$ cat config.mk
export PLATFORM = asap7
export DESIGN_NAME = barker_sync_controller
export DESIGN_NICKNAME = d
export VERILOG_FILES = /design/src/rtl/barker_sync_pkg.sv /design/src/rtl/sync_window_counter.sv /design/src/rtl/barker_sync_controller.sv
export SDC_FILE = /design/constraint.sdc
export NUM_CORES = 1
export LEC_CHECK = 0
export BUFFER_PORTS_ARGS = -buffer_cell BUFx4_ASAP7_75t_R
export CAP_MARGIN = 20
export CORE_MARGIN = 2.5
export CORE_UTILIZATION = 45
export CORNER = WC
export DETAILED_ROUTE_END_ITERATION = 10
export GPL_TIMING_DRIVEN = 0
export PLACE_DENSITY_LB_ADDON = 0.05
export SETUP_SLACK_MARGIN = 2.0
export SYNTH_ARGS = -nofsm -noshare
export SYNTH_HDL_FRONTEND = slang
export SYNTH_SLANG_ARGS = --single-unit
$ cat constraint.sdc
# times in ps, capacitances in fF
create_clock -name i_clk -period 1090 [get_ports i_clk]
set_input_delay 0 -clock i_clk [delete_from_list [all_inputs] [get_ports i_clk]]
set_output_delay 0 -clock i_clk [all_outputs]
set_load 2 [all_outputs]
$ cat src/rtl/barker_sync_pkg.sv
// Shared types for the Barker frame-sync controller: FSM states, window flags
// and the beat-counter width helper.
package barker_sync_pkg;

    typedef enum logic [1:0] {
        SEARCH = 2'd0,
        VERIFY = 2'd1,
        LOCKED = 2'd2
    } sync_state_t;

    // Flags describe the beat currently presented, i.e. d = cnt + 1.
    typedef struct packed {
        logic in_window;
        logic early;
        logic timeout;
    } win_flags_t;

    function automatic int cnt_width(input int frame_len, input int tol);
        return $clog2(frame_len + tol + 1);
    endfunction

endpackage

$ cat src/rtl/sync_window_counter.sv
// Beat counter measuring distance from the last anchor peak; reports whether
// the current beat falls early, inside the acceptance window, or at timeout.
module sync_window_counter
    import barker_sync_pkg::*;
#(
    parameter int FRAME_LEN = 64,
    parameter int TOL       = 1,
    parameter int CW        = cnt_width(FRAME_LEN, TOL)
) (
    input  logic       clk,
    input  logic       rst_n,
    input  logic       en,
    input  logic       clr,
    input  logic       load_tol,
    output win_flags_t flags
);

    localparam logic [CW-1:0] WIN_LO = CW'(FRAME_LEN - TOL);
    localparam logic [CW-1:0] WIN_HI = CW'(FRAME_LEN + TOL);
    localparam logic [CW-1:0] TOL_V  = CW'(TOL);

    logic [CW-1:0] cnt;
    logic [CW-1:0] d;

    assign d = cnt + CW'(1);

    // The FSM always clears or reloads at d == WIN_HI, so cnt stays below it.
    always_ff @(posedge clk or negedge rst_n) begin
        if (!rst_n) begin
            cnt <= '0;
        end else if (clr) begin
            cnt <= '0;
        end else if (load_tol) begin
            cnt <= TOL_V;
        end else if (en) begin
            cnt <= d;
        end
    end

    assign flags.in_window = (d >= WIN_LO) && (d <= WIN_HI);
    assign flags.early     = (d < WIN_LO);
    assign flags.timeout   = (d == WIN_HI);

endmodule

$ cat src/rtl/barker_sync_controller.sv
// Frame-sync FSM: acquires lock on correctly spaced correlator peaks,
// flywheels through missed peaks and reports loss of lock.
module barker_sync_controller
    import barker_sync_pkg::*;
#(
    parameter int FRAME_LEN   = 64,
    parameter int TOL         = 1,
    parameter int CONFIRM_CNT = 3,
    parameter int MISS_MAX    = 2
) (
    input  logic i_clk,
    input  logic i_rst_n,
    input  logic i_clear,
    input  logic s_tvalid,
    input  logic s_tuser,
    output logic s_tready,
    output logic o_frame_start,
    output logic o_coast,
    output logic o_locked,
    output logic o_lost
);

    localparam int CW = cnt_width(FRAME_LEN, TOL);
    localparam int HW = $clog2(CONFIRM_CNT + 1);
    localparam int MW = $clog2(MISS_MAX + 1);
    localparam logic [HW-1:0] HITS_LAST = HW'(CONFIRM_CNT - 1);
    localparam logic [MW-1:0] MISS_LAST = MW'(MISS_MAX - 1);

    sync_state_t   state;
    logic [HW-1:0] hits;
    logic [MW-1:0] misses;
    win_flags_t    flags;
    logic          beat;
    logic          cnt_clr;
    logic          cnt_load;

    assign beat = s_tvalid && s_tready;

    sync_window_counter #(
        .FRAME_LEN (FRAME_LEN),
        .TOL       (TOL),
        .CW        (CW)
    ) u_win (
        .clk      (i_clk),
        .rst_n    (i_rst_n),
        .en       (beat),
        .clr      (cnt_clr),
        .load_tol (cnt_load),
        .flags    (flags)
    );

    always_comb begin
        cnt_clr  = 1'b0;
        cnt_load = 1'b0;
        if (i_clear) begin
            cnt_clr = 1'b1;
        end else if (beat) begin
            case (state)
                SEARCH: cnt_clr = 1'b1;
                VERIFY: cnt_clr = s_tuser || flags.timeout;
                LOCKED: begin
                    if (s_tuser && flags.in_window) begin
                        cnt_clr = 1'b1;
                    end else if (flags.timeout) begin
                        // Flywheel re-anchors at the nominal peak position.
                        cnt_clr  = (misses == MISS_LAST);
                        cnt_load = (misses != MISS_LAST);
                    end
                end
                default: cnt_clr = 1'b1;
            endcase
        end
    end

    always_ff @(posedge i_clk or negedge i_rst_n) begin
        if (!i_rst_n) begin
            state         <= SEARCH;
            hits          <= '0;
            misses        <= '0;
            s_tready      <= 1'b0;
            o_frame_start <= 1'b0;
            o_coast       <= 1'b0;
            o_locked      <= 1'b0;
            o_lost        <= 1'b0;
        end else begin
            s_tready      <= 1'b1;
            o_frame_start <= 1'b0;
            o_coast       <= 1'b0;
            o_lost        <= 1'b0;
            if (i_clear) begin
                o_lost   <= (state == LOCKED);
                state    <= SEARCH;
                hits     <= '0;
                misses   <= '0;
                o_locked <= 1'b0;
            end else if (beat) begin
                case (state)
                    SEARCH: begin
                        if (s_tuser) begin
                            state <= VERIFY;
                            hits  <= HW'(1);
                        end
                    end
                    VERIFY: begin
                        if (s_tuser && flags.in_window) begin
                            if (hits == HITS_LAST) begin
                                state         <= LOCKED;
                                hits          <= '0;
                                misses        <= '0;
                                o_frame_start <= 1'b1;
                                o_locked      <= 1'b1;
                            end else begin
                                hits <= hits + HW'(1);
                            end
                        end else if (s_tuser && flags.early) begin
                            hits <= HW'(1);
                        end else if (flags.timeout) begin
                            state <= SEARCH;
                            hits  <= '0;
                        end
                    end
                    LOCKED: begin
                        // Early peaks while locked are treated as noise.
                        if (s_tuser && flags.in_window) begin
                            misses        <= '0;
                            o_frame_start <= 1'b1;
                        end else if (flags.timeout) begin
                            if (misses == MISS_LAST) begin
                                state    <= SEARCH;
                                misses   <= '0;
                                o_lost   <= 1'b1;
                                o_locked <= 1'b0;
                            end else begin
                                misses        <= misses + MW'(1);
                                o_frame_start <= 1'b1;
                                o_coast       <= 1'b1;
                            end
                        end
                    end
                    default: state <= SEARCH;
                endcase
            end
        end
    end

endmodule

$ cat asap7_excerpts/config.mk
# Excerpt of asap7/config.mk
# The design's config.mk overrides what is set with ?=.
export DONT_USE_CELLS          = *x1p*_ASAP7* *xp*_ASAP7*
export DONT_USE_CELLS          += SDF* ICG*
export MIN_ROUTING_LAYER       ?= M2
export MIN_CLK_ROUTING_LAYER   ?= M4
export MAX_ROUTING_LAYER       ?= M7
$ cat asap7_excerpts/tech.lef
# Excerpt of asap7/lef/asap7_tech_1x_201209.lef
LAYER M2
  TYPE ROUTING ;
  DIRECTION HORIZONTAL ;
  WIDTH 0.018 ;
  PITCH 0.045 0.036 ;
END M2
LAYER M3
  TYPE ROUTING ;
  DIRECTION VERTICAL ;
  PITCH 0.036 ;
  WIDTH 0.018 ;
END M3
LAYER M4
  TYPE ROUTING ;
  DIRECTION HORIZONTAL ;
  PITCH 0.048 ;
  WIDTH 0.024 ;
END M4
LAYER M5
  TYPE ROUTING ;
  DIRECTION VERTICAL ;
  PITCH 0.048 ;
  WIDTH 0.024 ;
END M5
LAYER M6
  TYPE ROUTING ;
  DIRECTION HORIZONTAL ;
  PITCH 0.064 ;
  WIDTH 0.032 ;
END M6
LAYER M7
  TYPE ROUTING ;
  DIRECTION VERTICAL ;
  PITCH 0.064 ;
  WIDTH 0.032 ;
  TYPE ROUTING ;
  DIRECTION VERTICAL ;
END M7
# Excerpt of asap7/lef/asap7sc7p5t_28_R_1x_220121a.lef
SITE asap7sc7p5t
  CLASS CORE ;
  SIZE 0.054 BY 0.270 ;
END asap7sc7p5t
$ cat asap7_excerpts/setRC.tcl
# Excerpt of asap7/setRC.tcl
# Resistance in kohm and capacitance in fF, per um of wire. Final timing uses extracted values instead.
set_layer_rc -layer M2 -resistance 4.62311E-02 -capacitance 1.84542E-01
set_layer_rc -layer M3 -resistance 3.63251E-02 -capacitance 1.53955E-01
set_layer_rc -layer M4 -resistance 2.03083E-02 -capacitance 1.89434E-01
set_layer_rc -layer M5 -resistance 1.93005E-02 -capacitance 1.71593E-01
set_layer_rc -layer M6 -resistance 1.18619E-02 -capacitance 1.76146E-01
set_layer_rc -layer M7 -resistance 1.25311E-02 -capacitance 1.47030E-01
set_wire_rc -signal -resistance 3.23151E-02 -capacitance 1.73323E-01
set_wire_rc -clock -resistance 5.13971E-02 -capacitance 1.44549E-01
$ cat asap7_excerpts/cells.lib
/* Excerpt of the cell library that the flow read, with its values unchanged. Cells: for some kinds
   of gate, the type with the most total area after synthesis (run 1). It also covers part of the
   worst setup path after synthesis (run 1). Some of that path's arcs have their delay table, in
   full. Units and nominal conditions, the same in each file, are given once. Everything else is
   left out. */
/* asap7/lib/NLDM/asap7sc7p5t_AO_RVT_SS_nldm_211120.lib.gz */
library (asap7sc7p5t_AO_RVT_SS_nldm_211120) {
  delay_model : table_lookup;
  capacitive_load_unit (1,ff);
  leakage_power_unit : "1pW";
  time_unit : "1ps";
  voltage_unit : "1V";
  input_threshold_pct_fall : 50;
  input_threshold_pct_rise : 50;
  nom_temperature : 100;
  nom_voltage : 0.63;
  output_threshold_pct_fall : 50;
  output_threshold_pct_rise : 50;
  slew_lower_threshold_pct_fall : 10;
  slew_lower_threshold_pct_rise : 10;
  slew_upper_threshold_pct_fall : 90;
  slew_upper_threshold_pct_rise : 90;
  operating_conditions (PVT_0P63V_100C) {
    process : 1;
    temperature : 100;
    voltage : 0.63;
  }
  cell (AO21x1_ASAP7_75t_R) {
    area : 0.08748;
    leakage_power () {
      value : 1595.57;
    }
    pin (Y) {
      direction : output;
      function : "(A1 * A2) + (B)";
    }
    pin (A1) {
      direction : input;
      capacitance : 0.514506;
    }
    pin (A2) {
      direction : input;
      capacitance : 0.528252;
    }
    pin (B) {
      direction : input;
      capacitance : 0.529141;
    }
  }
}
/* asap7/lib/NLDM/asap7sc7p5t_OA_RVT_SS_nldm_211120.lib.gz */
library (asap7sc7p5t_OA_RVT_SS_nldm_211120) {
  lu_table_template (delay_template_7x7_x1) {
    variable_1 : input_net_transition;
    variable_2 : total_output_net_capacitance;
  }
  cell (OA211x2_ASAP7_75t_R) {
    area : 0.11664;
    pin (Y) {
      direction : output;
      function : "(A1 * B * C) + (A2 * B * C)";
      timing () {
        related_pin : "A2";
        timing_sense : positive_unate;
        timing_type : combinational;
        cell_fall (delay_template_7x7_x1) {
          index_1 ("5, 10, 20, 40, 80, 160, 320");
          index_2 ("1.44, 2.88, 5.76, 11.52, 23.04, 46.08, 92.16");
          values ( \
            "48.666, 54.7872, 64.5092, 80.645, 109.886, 166.202, 278.06", \
            "50.0065, 56.1222, 65.7965, 82.0525, 111.264, 167.607, 279.45", \
            "52.4528, 58.554, 68.2722, 84.5117, 113.744, 170.089, 281.951", \
            "58.2497, 64.3504, 74.0541, 90.2688, 119.549, 175.933, 287.756", \
            "70.5449, 76.6304, 86.3603, 102.518, 131.786, 188.052, 299.871", \
            "88.66, 95.2225, 105.325, 122.179, 151.641, 207.836, 319.654", \
            "113.472, 120.685, 131.54, 148.657, 179.026, 235.326, 346.927" \
          );
        }
      }
    }
    pin (A1) {
      direction : input;
      capacitance : 0.452518;
    }
    pin (A2) {
      direction : input;
      capacitance : 0.481403;
    }
    pin (B) {
      direction : input;
      capacitance : 0.364942;
    }
    pin (C) {
      direction : input;
      capacitance : 0.375156;
    }
  }
  cell (OA21x2_ASAP7_75t_R) {
    area : 0.10206;
    leakage_power () {
      value : 2495.68;
    }
    pin (Y) {
      direction : output;
      function : "(A1 * B) + (A2 * B)";
    }
    pin (A1) {
      direction : input;
      capacitance : 0.513005;
    }
    pin (A2) {
      direction : input;
      capacitance : 0.542924;
    }
    pin (B) {
      direction : input;
      capacitance : 0.531608;
    }
  }
}
/* asap7/lib/NLDM/asap7sc7p5t_SEQ_RVT_SS_nldm_220123.lib */
library (asap7sc7p5t_SEQ_RVT_SS_nldm_220123) {
  lu_table_template (delay_template_7x7) {
    variable_1 : input_net_transition;
    variable_2 : total_output_net_capacitance;
  }
  cell (DFFASRHQNx1_ASAP7_75t_R) {
    area : 0.37908;
    leakage_power () {
      value : 4004.39;
    }
    pin (QN) {
      direction : output;
      function : "IQN";
      timing () {
        related_pin : "CLK";
        timing_sense : non_unate;
        timing_type : rising_edge;
        cell_fall (delay_template_7x7) {
          index_1 ("5, 10, 20, 40, 80, 160, 320");
          index_2 ("0.72, 1.44, 2.88, 5.76, 11.52, 23.04, 46.08");
          values ( \
            "80.3453, 89.6984, 103.894, 124.444, 157.11, 215.258, 327.35", \
            "82.1774, 91.5516, 105.75, 126.286, 158.988, 217.08, 329.112", \
            "85.879, 95.2297, 109.433, 129.978, 162.66, 220.817, 332.963", \
            "92.7843, 102.134, 116.347, 136.878, 169.595, 227.733, 339.94", \
            "103.8, 113.186, 127.4, 147.952, 180.674, 238.76, 350.848", \
            "119.48, 128.851, 143.06, 163.615, 196.357, 254.443, 366.515", \
            "141.763, 151.05, 165.217, 185.76, 218.484, 276.574, 388.898" \
          );
        }
      }
    }
    pin (CLK) {
      direction : input;
      capacitance : 0.433982;
    }
    pin (D) {
      direction : input;
      capacitance : 0.527811;
    }
    pin (RESETN) {
      direction : input;
      capacitance : 0.704025;
    }
    pin (SETN) {
      direction : input;
      capacitance : 1.02641;
    }
    ff (IQN,IQNN) {
      clear : "!SETN";
      clocked_on : "CLK";
      next_state : "!D";
      preset : "!RESETN";
    }
  }
}
/* asap7/lib/NLDM/asap7sc7p5t_SIMPLE_RVT_SS_nldm_211120.lib.gz */
library (asap7sc7p5t_SIMPLE_RVT_SS_nldm_211120) {
  cell (AND3x1_ASAP7_75t_R) {
    area : 0.08748;
    leakage_power () {
      value : 1507.8;
    }
    pin (Y) {
      direction : output;
      function : "(A * B * C)";
    }
    pin (A) {
      direction : input;
      capacitance : 0.548668;
    }
    pin (B) {
      direction : input;
      capacitance : 0.511133;
    }
    pin (C) {
      direction : input;
      capacitance : 0.510343;
    }
  }
  cell (NAND2x1_ASAP7_75t_R) {
    area : 0.08748;
    leakage_power () {
      value : 1019.9;
    }
    pin (Y) {
      direction : output;
      function : "(!A) + (!B)";
    }
    pin (A) {
      direction : input;
      capacitance : 0.924899;
    }
    pin (B) {
      direction : input;
      capacitance : 0.924444;
    }
  }
}
Word level (Yosys, flattened, before mapping)
Index checks and enable logic that the tools add are counted.

Logic and storage cells: 110. Bits of input ports: 5. Output and inout bits: 5. Register bits: 18.

Eq/ne operators: 17. Mux-type cells: 64. $lt $le $gt $ge: 3. $add $sub $neg: 3. Reductions and logical operators: 14.

Operators with widths (count): $mux W2 (22); $mux W1 (33); $mux W7 (3); $ne A3 B3 Y1 const B (5); $ne A4 B4 Y1 const B (3); $reduce_bool A3 Y1 (3); $pmux W2 S2 (2); $reduce_and A8 Y1 (1); $add A7 B1 Y7 const B (1); $eq A7 B7 Y1 const B (1); $ge A7 B6 Y1 const B (1); $le A7 B7 Y1 const B (1); $lt A7 B6 Y1 const B (1); $reduce_and A7 Y1 (1); $pmux W1 S2 (3); $pmux W2 S3 (1); $ne A5 B5 Y1 const B (1); $reduce_and A5 Y1 (1); $add A2 B1 Y2 const B (2); $eq A2 B1 Y1 const B (2); $eq A2 B2 Y1 const B (2); $logic_and A1 B1 Y1 (4); $ne A4 B3 Y1 const B (1); $reduce_and A4 Y1 (1); other kinds (5) (5).

Longest topological paths before layout
Gate-level depths: netlist (run 1).

Depth in word-level cells: 10. Gate-level depth with buffers: 7. Gate-level depth less buffers: 6.

Modules after synthesis
A second synthesis (run 1) with hierarchy kept.

Cell total of the unflattened synthesis: 131. Area total of the unflattened synthesis: 17.583 um^2.

By module, submodules not included: barker_sync_controller (cells each 81, times used 1, seq. area each 4.170 um^2, area each 10.614 um^2); sync_window_counter (cells each 50, times used 1, seq. area each 2.654 um^2, area each 6.969 um^2).

Worst setup path before layout (run 1)
OpenSTA, ideal clock, no wires.

Path kind: register to register. Start: register u_win.cnt[0]. End: register hits[0]. Stages on the path, launching flop included: 7. Buffers on the path: 0. Path slack: 607.5 ps. Arrival time: 444.0 ps. Period minus slack after synthesis: 482.5 ps. Setup time: 38.5 ps. Data required time: 1051.5 ps. Cells stage by stage: DFFASRHQNx1 > OR5x1 > OR3x1 > OA211x2 > OA211x2 > OR4x1 > OAI21x1.

Word-level cells in the longest chain between the ends: 8. Elaborated cells between the ends (all ways): 15. Classes of those cells: add/sub: 1; order compare: 3; eq/ne: 2; mux: 5; reduce/logical: 4.

RTL lines: start, declared (line sync_window_counter.sv:22) `logic [CW-1:0] cnt;`; start signal, assigned (line sync_window_counter.sv:30) `cnt <= '0;`; start signal, assigned (line sync_window_counter.sv:32) `cnt <= '0;`; start signal, assigned (line sync_window_counter.sv:34) `cnt <= TOL_V;`; $add A7 B1 Y7 (*) (line sync_window_counter.sv:25) `assign d = cnt + CW'(1);`; $lt A7 B6 Y1, or another cell as far along (line sync_window_counter.sv:41) `assign flags.early = (d < WIN_LO);`; $logic_and A1 B1 Y1, on equally long branches (line barker_sync_controller.sv:115, sync_window_counter.sv:40); $mux W2 or $logic_and A1 B1 Y1 (tied branches) (line barker_sync_controller.sv:115, barker_sync_controller.sv:105); $mux W2 (line barker_sync_controller.sv:105) `if (s_tuser && flags.in_window) begin`; $pmux W2 S2 (line barker_sync_controller.sv:97) `case (state)`; $mux W2 (line barker_sync_controller.sv:96) `end else if (beat) begin`; $mux W2 (line barker_sync_controller.sv:90) `if (i_clear) begin`; end signal, assigned (line barker_sync_controller.sv:113) `hits <= hits + HW'(1);`; end, declared (line barker_sync_controller.sv:30) `logic [HW-1:0] hits;`.

Every way passes the cells marked *; elsewhere a longest branch is shown, timed or not. The select of a mux whose other input is x is not followed. A chain may end at the register's enable or synchronous reset.

Worst setup path after layout (run 1)
Same ends and word-level chain as after synthesis.

Use of the excerpt's cells after synthesis (run 1)
Cells by type: DFFASRHQNx1 (count 18, area of all instances 6.823 um^2); AO21x1 (count 14, area of all instances 1.225 um^2); AND3x1 (count 11, area of all instances 0.962 um^2); OA21x2 (count 8, area of all instances 0.816 um^2); NAND2x1 (count 9, area of all instances 0.787 um^2); OA211x2 (count 4, area of all instances 0.467 um^2); types not in the excerpt (22) (count 72, area of all instances 6.517 um^2); all cells (count 136, area of all instances 17.598 um^2).

Cell delays on the worst setup path before layout (run 1)
OpenSTA, ideal clock, no wires.

Path kind: register to register. Launch clock arrival: 0.0 ps.

Arcs: DFFASRHQNx1 (pins CLK -> QN, edge in and out rise -> fall, input slew 0.0 ps, load capacitance 4.21 fF, cell delay 111.5 ps, output arrival 111.5 ps); OR5x1 (pins D -> Y, edge in and out fall -> fall, input slew 72.5 ps, load capacitance 3.81 fF, cell delay 104.6 ps, output arrival 216.1 ps); OR3x1 (pins C -> Y, edge in and out fall -> fall, input slew 58.1 ps, load capacitance 0.36 fF, cell delay 49.8 ps, output arrival 265.9 ps); OA211x2 (pins B -> Y, edge in and out fall -> fall, input slew 16.3 ps, load capacitance 0.48 fF, cell delay 52.2 ps, output arrival 318.2 ps); OA211x2 (pins A2 -> Y, edge in and out fall -> fall, input slew 19.6 ps, load capacitance 0.52 fF, cell delay 48.5 ps, output arrival 366.6 ps); OR4x1 (pins D -> Y, edge in and out fall -> fall, input slew 20.0 ps, load capacitance 1.17 fF, cell delay 63.6 ps, output arrival 430.3 ps); OAI21x1 (pins B -> Y, edge in and out fall -> rise, input slew 27.2 ps, load capacitance 0.53 fF, cell delay 13.7 ps, output arrival 444.0 ps).

Arrival time: 444.0 ps. Data required time: 1051.5 ps. Path slack: 607.5 ps.

==> results.cfg, run 1 <==
[worst_hold_path]
min_to = o_coast$_DFF_PN0_
hold_path_depth = 4
min_path_type = input pin to flop
hp-start = s_tuser

[power]
pwr-share-clk_pct = 32.4
p_comb_share_pct = 28.7
power.density_nw_per_um2 = 1368
p_switching_mw = 0.01035
p_sw_share_pct = 35.36
total_power_mw = 0.02927
ir_drop_mv = 0.5729
intPower_mw = 0.01869
p_leak_nw = 226.1
pwr-share-seq_pct = 38.9

[die]
io_pins = 10
row_count = 22
die_w_um = 11.25
die_h_um = 11.25
start_util_pct = 47.71
dieArea_um2 = 126.6
core-area_um2 = 36.89

[timing]
fin_skew_ps = 5.476
period_minus_slack_ps = 510.2
rsz0062_at_grt = false
worst_slew_pin_slew_ps = 135.7
maxSlewHeadroom_pct = 57.61
finalHoldViolCount = 0
setup_viol = 0
fin_setup_tns_ps = 0
fmax_mhz = 1960
finalCritPeriodShare_pct = 46.81
slew_viol_final = 0

[worst_setup_path]
r2r_end = hits[0]$_DFFE_PN0P_
r2r-start = u_win.cnt[0]$_DFFE_PN0P_
cpMaxStageDelayCell = DFFASRHQNx1
cp_num_buf_inv = 0
critPathMaxFanout = 7
ff2ff_path_depth = 6
crit_arrival_ps = 549
path_cells = OR5x1 > OR3x1 > OA211x2 > OA211x2 > OR4x1 > OAI21x1
crit_type = flop to flop
start_kind = flop
r2r_setup_slack_ps = 580
required_ps = 1129
crit_top_cell = OA211x2
slowest_delay_ps = 136
worst_setup_path_end_kind = flop
cp_top_family = simple AND/OR/NAND/NOR gates

[finish]
area_delta_synth_final_pct = 21.54
multiInputGateArea_um2 = 9.769
regArea_um2 = 6.823
drive_gt1_share_pct = 28.90
nets = 179
fillers = 222
stdcell_count = 217
final_area_um2 = 21.39
diodes = 0

[clock_network]
htreeDepth = 1
cts_made_buffers = 3
cts_resized = 0
cts_tree = built
cts_sinks = 18
clock_latency_ps = 67
clockRootBuffer = BUFx2
clk_path_buf_depth = 2
clkTransAtPathRegs_ps = 50

[yosys]
syn_area_um2 = 17.60
netlist-cell-type-count = 28
yosysTopAreaCell = DFFASRHQNx1
yosysMostFrequentCell = DFFASRHQNx1
synth.avg_cell_area_um2 = 0.1294
synth_top_area_share_pct = 38.77
synth_area_leaders = DFFASRHQNx1 39%, AO21x1 7.0%, AND3x1 5.5%, OA21x2 4.6%, NAND2x1 4.5%
synth_top_flop_cell = DFFASRHQNx1
yosysWarnings = 1
yosys_register_bits = 18
seq_area_frac_synth_pct = 38.77
synth_common_cells = 18 x DFFASRHQNx1, 17 x INVx1, 14 x AO21x1
synthArstFlopShare_pct = 100.0
synth_cells = 136

[route]
routed_via_density = 6.129
drc = 0
vias = 1330
wl_um = 327
dr_wl_m4_um = 19
firstDrtPassIters = 3
routedWlPerCell_um = 1.507
ant_nets = 0
wl_m3_um = 169
wl_m2_um = 125
drt_iter0_markers = 25

[global_routing]
grt-ovfl-total = 0
grt_pass1_wl_um = 534
grt_use_total_pct = 3.203
grt_pass1_vias = 1239
grt_max_degree = 19

[job]
maxCapViolations = 0

[outcome]
status = finished clean

[placed_design]
io_buffers = 8
place_inst = 206
dpl-instance-area_um2 = 20.48
dpl.hpwl_um = 250.9
gp_congestion = 0.4922
worst reg2reg max path, stage by stage (launching register included):
cell         delay (ps)
DFFASRHQNx1         136
OR5x1               112
OR3x1                53
OA211x2              53
OA211x2              49
OR4x1                65
OAI21x1              15
power by group through the flow:
stage	Clock, mW	Combinational, mW	Sequential, mW
finish	0.00948	0.00840	0.0114
global route	0.0101	0.00893	0.0115
CTS	0.00969	0.00846	0.0114
detailed placement	0	0.00813	0.0117
global placement	0	0.00807	0.0117
floorplan	0	0.00652	0.0116
final cells by class:
type | instances | share of cell area (%)
Clock buffer | 4 | 1.840
Tap cell | 44 | 5.999
Tie cell | 19 | 3.885
Multi-Input combinational cell | 97 | 45.67
Timing Repair Buffer | 15 | 6.203
Inverter | 17 | 3.476
Sequential cell | 18 | 31.90
Buffer | 3 | 1.022
cell usage in the layout, fill, tap and decap left out, types with 2 or more instances in the layout:
cell type    synthesis  final
OR3x1                8      8
OR5x1                2      2
TIEHIx1              1     19
OR4x1                2      2
OR2x2                2      2
INVx1               17     17
NOR2x1               5      5
BUFx4                0      8
AND4x1               2      2
AND2x2               8      8
DFFASRHQNx1         18     18
AND4x2               2      2
AOI21x1              4      4
OAI21x1              4      4
OA21x2               8      8
OR4x2                2      2
OA211x2              4      4
AND3x1              11     11
BUFx2                3     13
NOR3x1               2      2
AO21x1              14     14
NAND2x1              9      9
AO32x1               2      2
flip-flops by register name (all words and copies together) (netlist names):
register,cells
o_locked,1
misses,2
s_tready,1
o_frame_start,1
o_coast,1
hits,2
state,2
u_win.cnt,7
o_lost,1
metal layers:
layer  vias up  GRT usage (%)  part of all wire [%]
M6           0              0                     0
M5           0          1.247                   3.7
M3          47          6.886                    52
M1         539              -                     -
M4           9         0.9634                   5.8
M7           -              0                     0
M2         735          6.336                    38
timing repair:
item | in CTS | in global routing
hold buffers | 7 | 0
endpoints found under the hold margin | 20 | 0
setup buffers | 0 | 0
how the worst max path moves through the flow:
stage / from / endpoint / slack (ps) / cells after the start
floorplan: u_win.cnt[0]$_DFFE_PN0P_ / hits[0]$_DFFE_PN0P_ / 608 / 6
global placement: u_win.cnt[0]$_DFFE_PN0P_ / hits[0]$_DFFE_PN0P_ / 585 / 6
detailed placement: u_win.cnt[0]$_DFFE_PN0P_ / hits[0]$_DFFE_PN0P_ / 584 / 6
CTS: u_win.cnt[0]$_DFFE_PN0P_ / hits[0]$_DFFE_PN0P_ / 580 / 6
global route: u_win.cnt[0]$_DFFE_PN0P_ / hits[0]$_DFFE_PN0P_ / 562 / 6
finish: u_win.cnt[0]$_DFFE_PN0P_ / hits[0]$_DFFE_PN0P_ / 580 / 6
cell families (layout without fill, tap and decap cells):
kind of cell / count (synthesis) / after routing / synth area share, %
and+or+nand+nor: 57 / 57 / 31.15
AOI/OAI and AO/OA: 39 / 39 / 23.45
buffers and inverters: 20 / 39 / 5.468
DFF: 18 / 18 / 38.77
other: 1 / 19 / 0.2486
xor gates and xnor gates: 1 / 1 / 0.9114
metrics by stage:
step / hold slack (ps) / util [%] / worst slack [ps]
finish: 4.200 / 57.98 / 579.8
floorplan: -28.25 / - / 607.5
global route: 1.254 / 57.98 / 562.4
detailed placement: 16.05 / 55.53 / 583.7
CTS: 4.018 / 57.98 / 580.0
global placement: 15.87 / 55.53 / 585.2
Note: power is estimated with default switching activity, not from simulation.
==> run 2, diff against run 1 <==
==> constraint.sdc (replaced) <==
# times in ps, capacitances in fF
create_clock -name i_clk -period 520 [get_ports i_clk]
set_input_delay 0 -clock i_clk [delete_from_list [all_inputs] [get_ports i_clk]]
set_output_delay 0 -clock i_clk [all_outputs]
set_load 2 [all_outputs]
==> run 2 against run 1 <==
Clock power increased by 110%. Power grew 110%. Register-to-register slack lost 560 ps. Sequential share of layout area fell by 0.24 points. Non-clock buffer count up 2. Worst setup slack worse by 560 ps. Utilization rose by 0.43 points. Final cell count up 0.92%. Sequential cell count is the same. Die area did not move. Largest cell class unchanged.
==> results.cfg, run 2 (synthesis results as in run 1) <==
[global_routing]
grt-ovfl-total = 0
grt_pass1_vias = 1239
grt_pass1_wl_um = 534
grt_max_degree = 19
grt_use_total_pct = 3.203

[clock_network]
cts_resized = 0
htreeDepth = 1
clockRootBuffer = BUFx2
cts_sinks = 18
clkTransAtPathRegs_ps = 52
clk_path_buf_depth = 2
clock_latency_ps = 68
cts_made_buffers = 3
cts_tree = built

[finish]
nets = 181
final_area_um2 = 21.55
top_register = u_win.cnt
layout_commonest_cell = TIEHIx1
diodes = 0
largest_reg_flops = 7
area_delta_synth_final_pct = 22.45
drive_gt1_share_pct = 29.71
fillers = 222
most-common-layout-cells = 19 x TIEHIx1, 18 x DFFASRHQNx1, 17 x INVx1, 14 x BUFx2, 14 x AO21x1
utilization_pct = 58.42

[timing]
setup_viol = 0
maxSlewHeadroom_pct = 58.11
finalCritPeriodShare_pct = 95.82
fin_skew_ps = 5.742
fmax_mhz = 2007
period_minus_slack_ps = 498.3
rsz0062_at_grt = false
finalHoldViolCount = 0
fin_setup_tns_ps = 0
worst_slew_pin_slew_ps = 134.0
slew_viol_final = 0

[route]
ant_nets = 0
routedWlPerCell_um = 1.521
wl_um = 333
dr_wl_m4_um = 16
top_layer = M5
drc = 0
firstDrtPassIters = 2
vias = 1342
wl_m2_um = 131
routed_via_density = 6.128
wl_m3_um = 171
drt_iter0_markers = 31

[worst_setup_path]
cp_top_family = simple AND/OR/NAND/NOR gates
crit_type = flop to flop
critPathMaxFanout = 6
startpoint = u_win.cnt[1]$_DFFE_PN0P_
cp_num_buf_inv = 0
slowest_delay_ps = 131
r2r-start = u_win.cnt[1]$_DFFE_PN0P_
required_ps = 560
r2r_end = hits[0]$_DFFE_PN0P_
ff2ff_path_depth = 6
worst_setup_path_end_kind = flop
crit_arrival_ps = 538
r2r_setup_slack_ps = 22
path_cells = OR5x1 > OR3x1 > OA211x2 > OA211x2 > OR4x1 > OAI21x1
cpMaxStageDelayCell = DFFASRHQNx1
crit_top_cell = OA211x2
crit_path_end = hits[0]$_DFFE_PN0P_
start_kind = flop
cp_num_cells = 6

[job]
maxCapViolations = 0

[die]
dieArea_um2 = 126.6
start_util_pct = 47.71
die_h_um = 11.25
core-area_um2 = 36.89
die_w_um = 11.25
row_count = 22
io_pins = 10

[placed_design]
dpl.hpwl_um = 250.9
io_buffers = 8
dpl-instance-area_um2 = 20.48
gp_congestion = 0.4922

[outcome]
status = finished clean

[power]
total_power_mw = 0.06176
p_leak_nw = 229.1
power.density_nw_per_um2 = 2866
ir_drop_mv = 1.202

[worst_hold_path]
min_path_type = input pin to flop
==> run 2: where the power goes <==
part	internal, mW	switching [mW]
Clock	0.00970	0.0105
Sequential	0.0218	0.00186
Combinational	0.00789	0.00979
==> run 2: layer usage <==
layer | up-vias | track usage (%)
M3 | 46 | 6.886
M2 | 744 | 6.336
M6 | 0 | 0
M7 | - | 0
M1 | 543 | -
M4 | 9 | 0.9634
M5 | 0 | 1.247
==> run 2: cell type report <==
| type | count | area, um2 | area share (%) |
|---|---|---|---|
| Multi-Input combinational cell | 97 | 9.769 | 45.33 |
| Sequential cell | 18 | 6.823 | 31.66 |
| Tap cell | 44 | 1.283 | 5.954 |
| Buffer | 3 | 0.2187 | 1.015 |
| Inverter | 17 | 0.7436 | 3.451 |
| Tie cell | 19 | 0.8311 | 3.857 |
| Timing Repair Buffer | 17 | 1.487 | 6.901 |
| Clock buffer | 4 | 0.3937 | 1.827 |
==> run 2: repair_timing <==
item                                    CTS  global route
hold buffers                              7             0
endpoints found under the hold margin    20             0
setup buffers                             0             2
endpoints found under the setup margin    0             1
==> run 2: worst reg2reg max path, stage by stage (launching register included) <==
cell,delay (ps)
DFFASRHQNx1,131
OR5x1,104
OR3x1,52
OA211x2,54
OA211x2,49
OR4x1,65
OAI21x1,15
==> run 2: metrics by stage <==
step / std cells / setup WS [ps] / hold WS (ps)
detailed placement: 206 / 13.67 / 16.05
global route: 219 / 8.189 / 1.254
floorplan: 154 / 37.52 / -28.25
global placement: 206 / 15.23 / 15.87
CTS: 217 / 10.02 / 4.018
finish: 219 / 21.73 / 4.292
==> run 2: worst min-delay path by stage <==
| stage | start | endpoint | slack, ps | depth (start not counted) |
|---|---|---|---|---|
| 2_1_floorplan | i_rst_n | hits[0]$_DFFE_PN0P_ | -28 | 0 |
| 3_3_place_gp | i_rst_n | o_lost$_DFF_PN0_ | 16 | 1 |
| 3_5_place_dp | i_rst_n | o_lost$_DFF_PN0_ | 16 | 1 |
| 4_1_cts | s_tuser | o_coast$_DFF_PN0_ | 4 | 4 |
| 5_1_grt | s_tuser | o_coast$_DFF_PN0_ | 1 | 4 |
| 6_report | s_tuser | o_coast$_DFF_PN0_ | 4 | 4 |
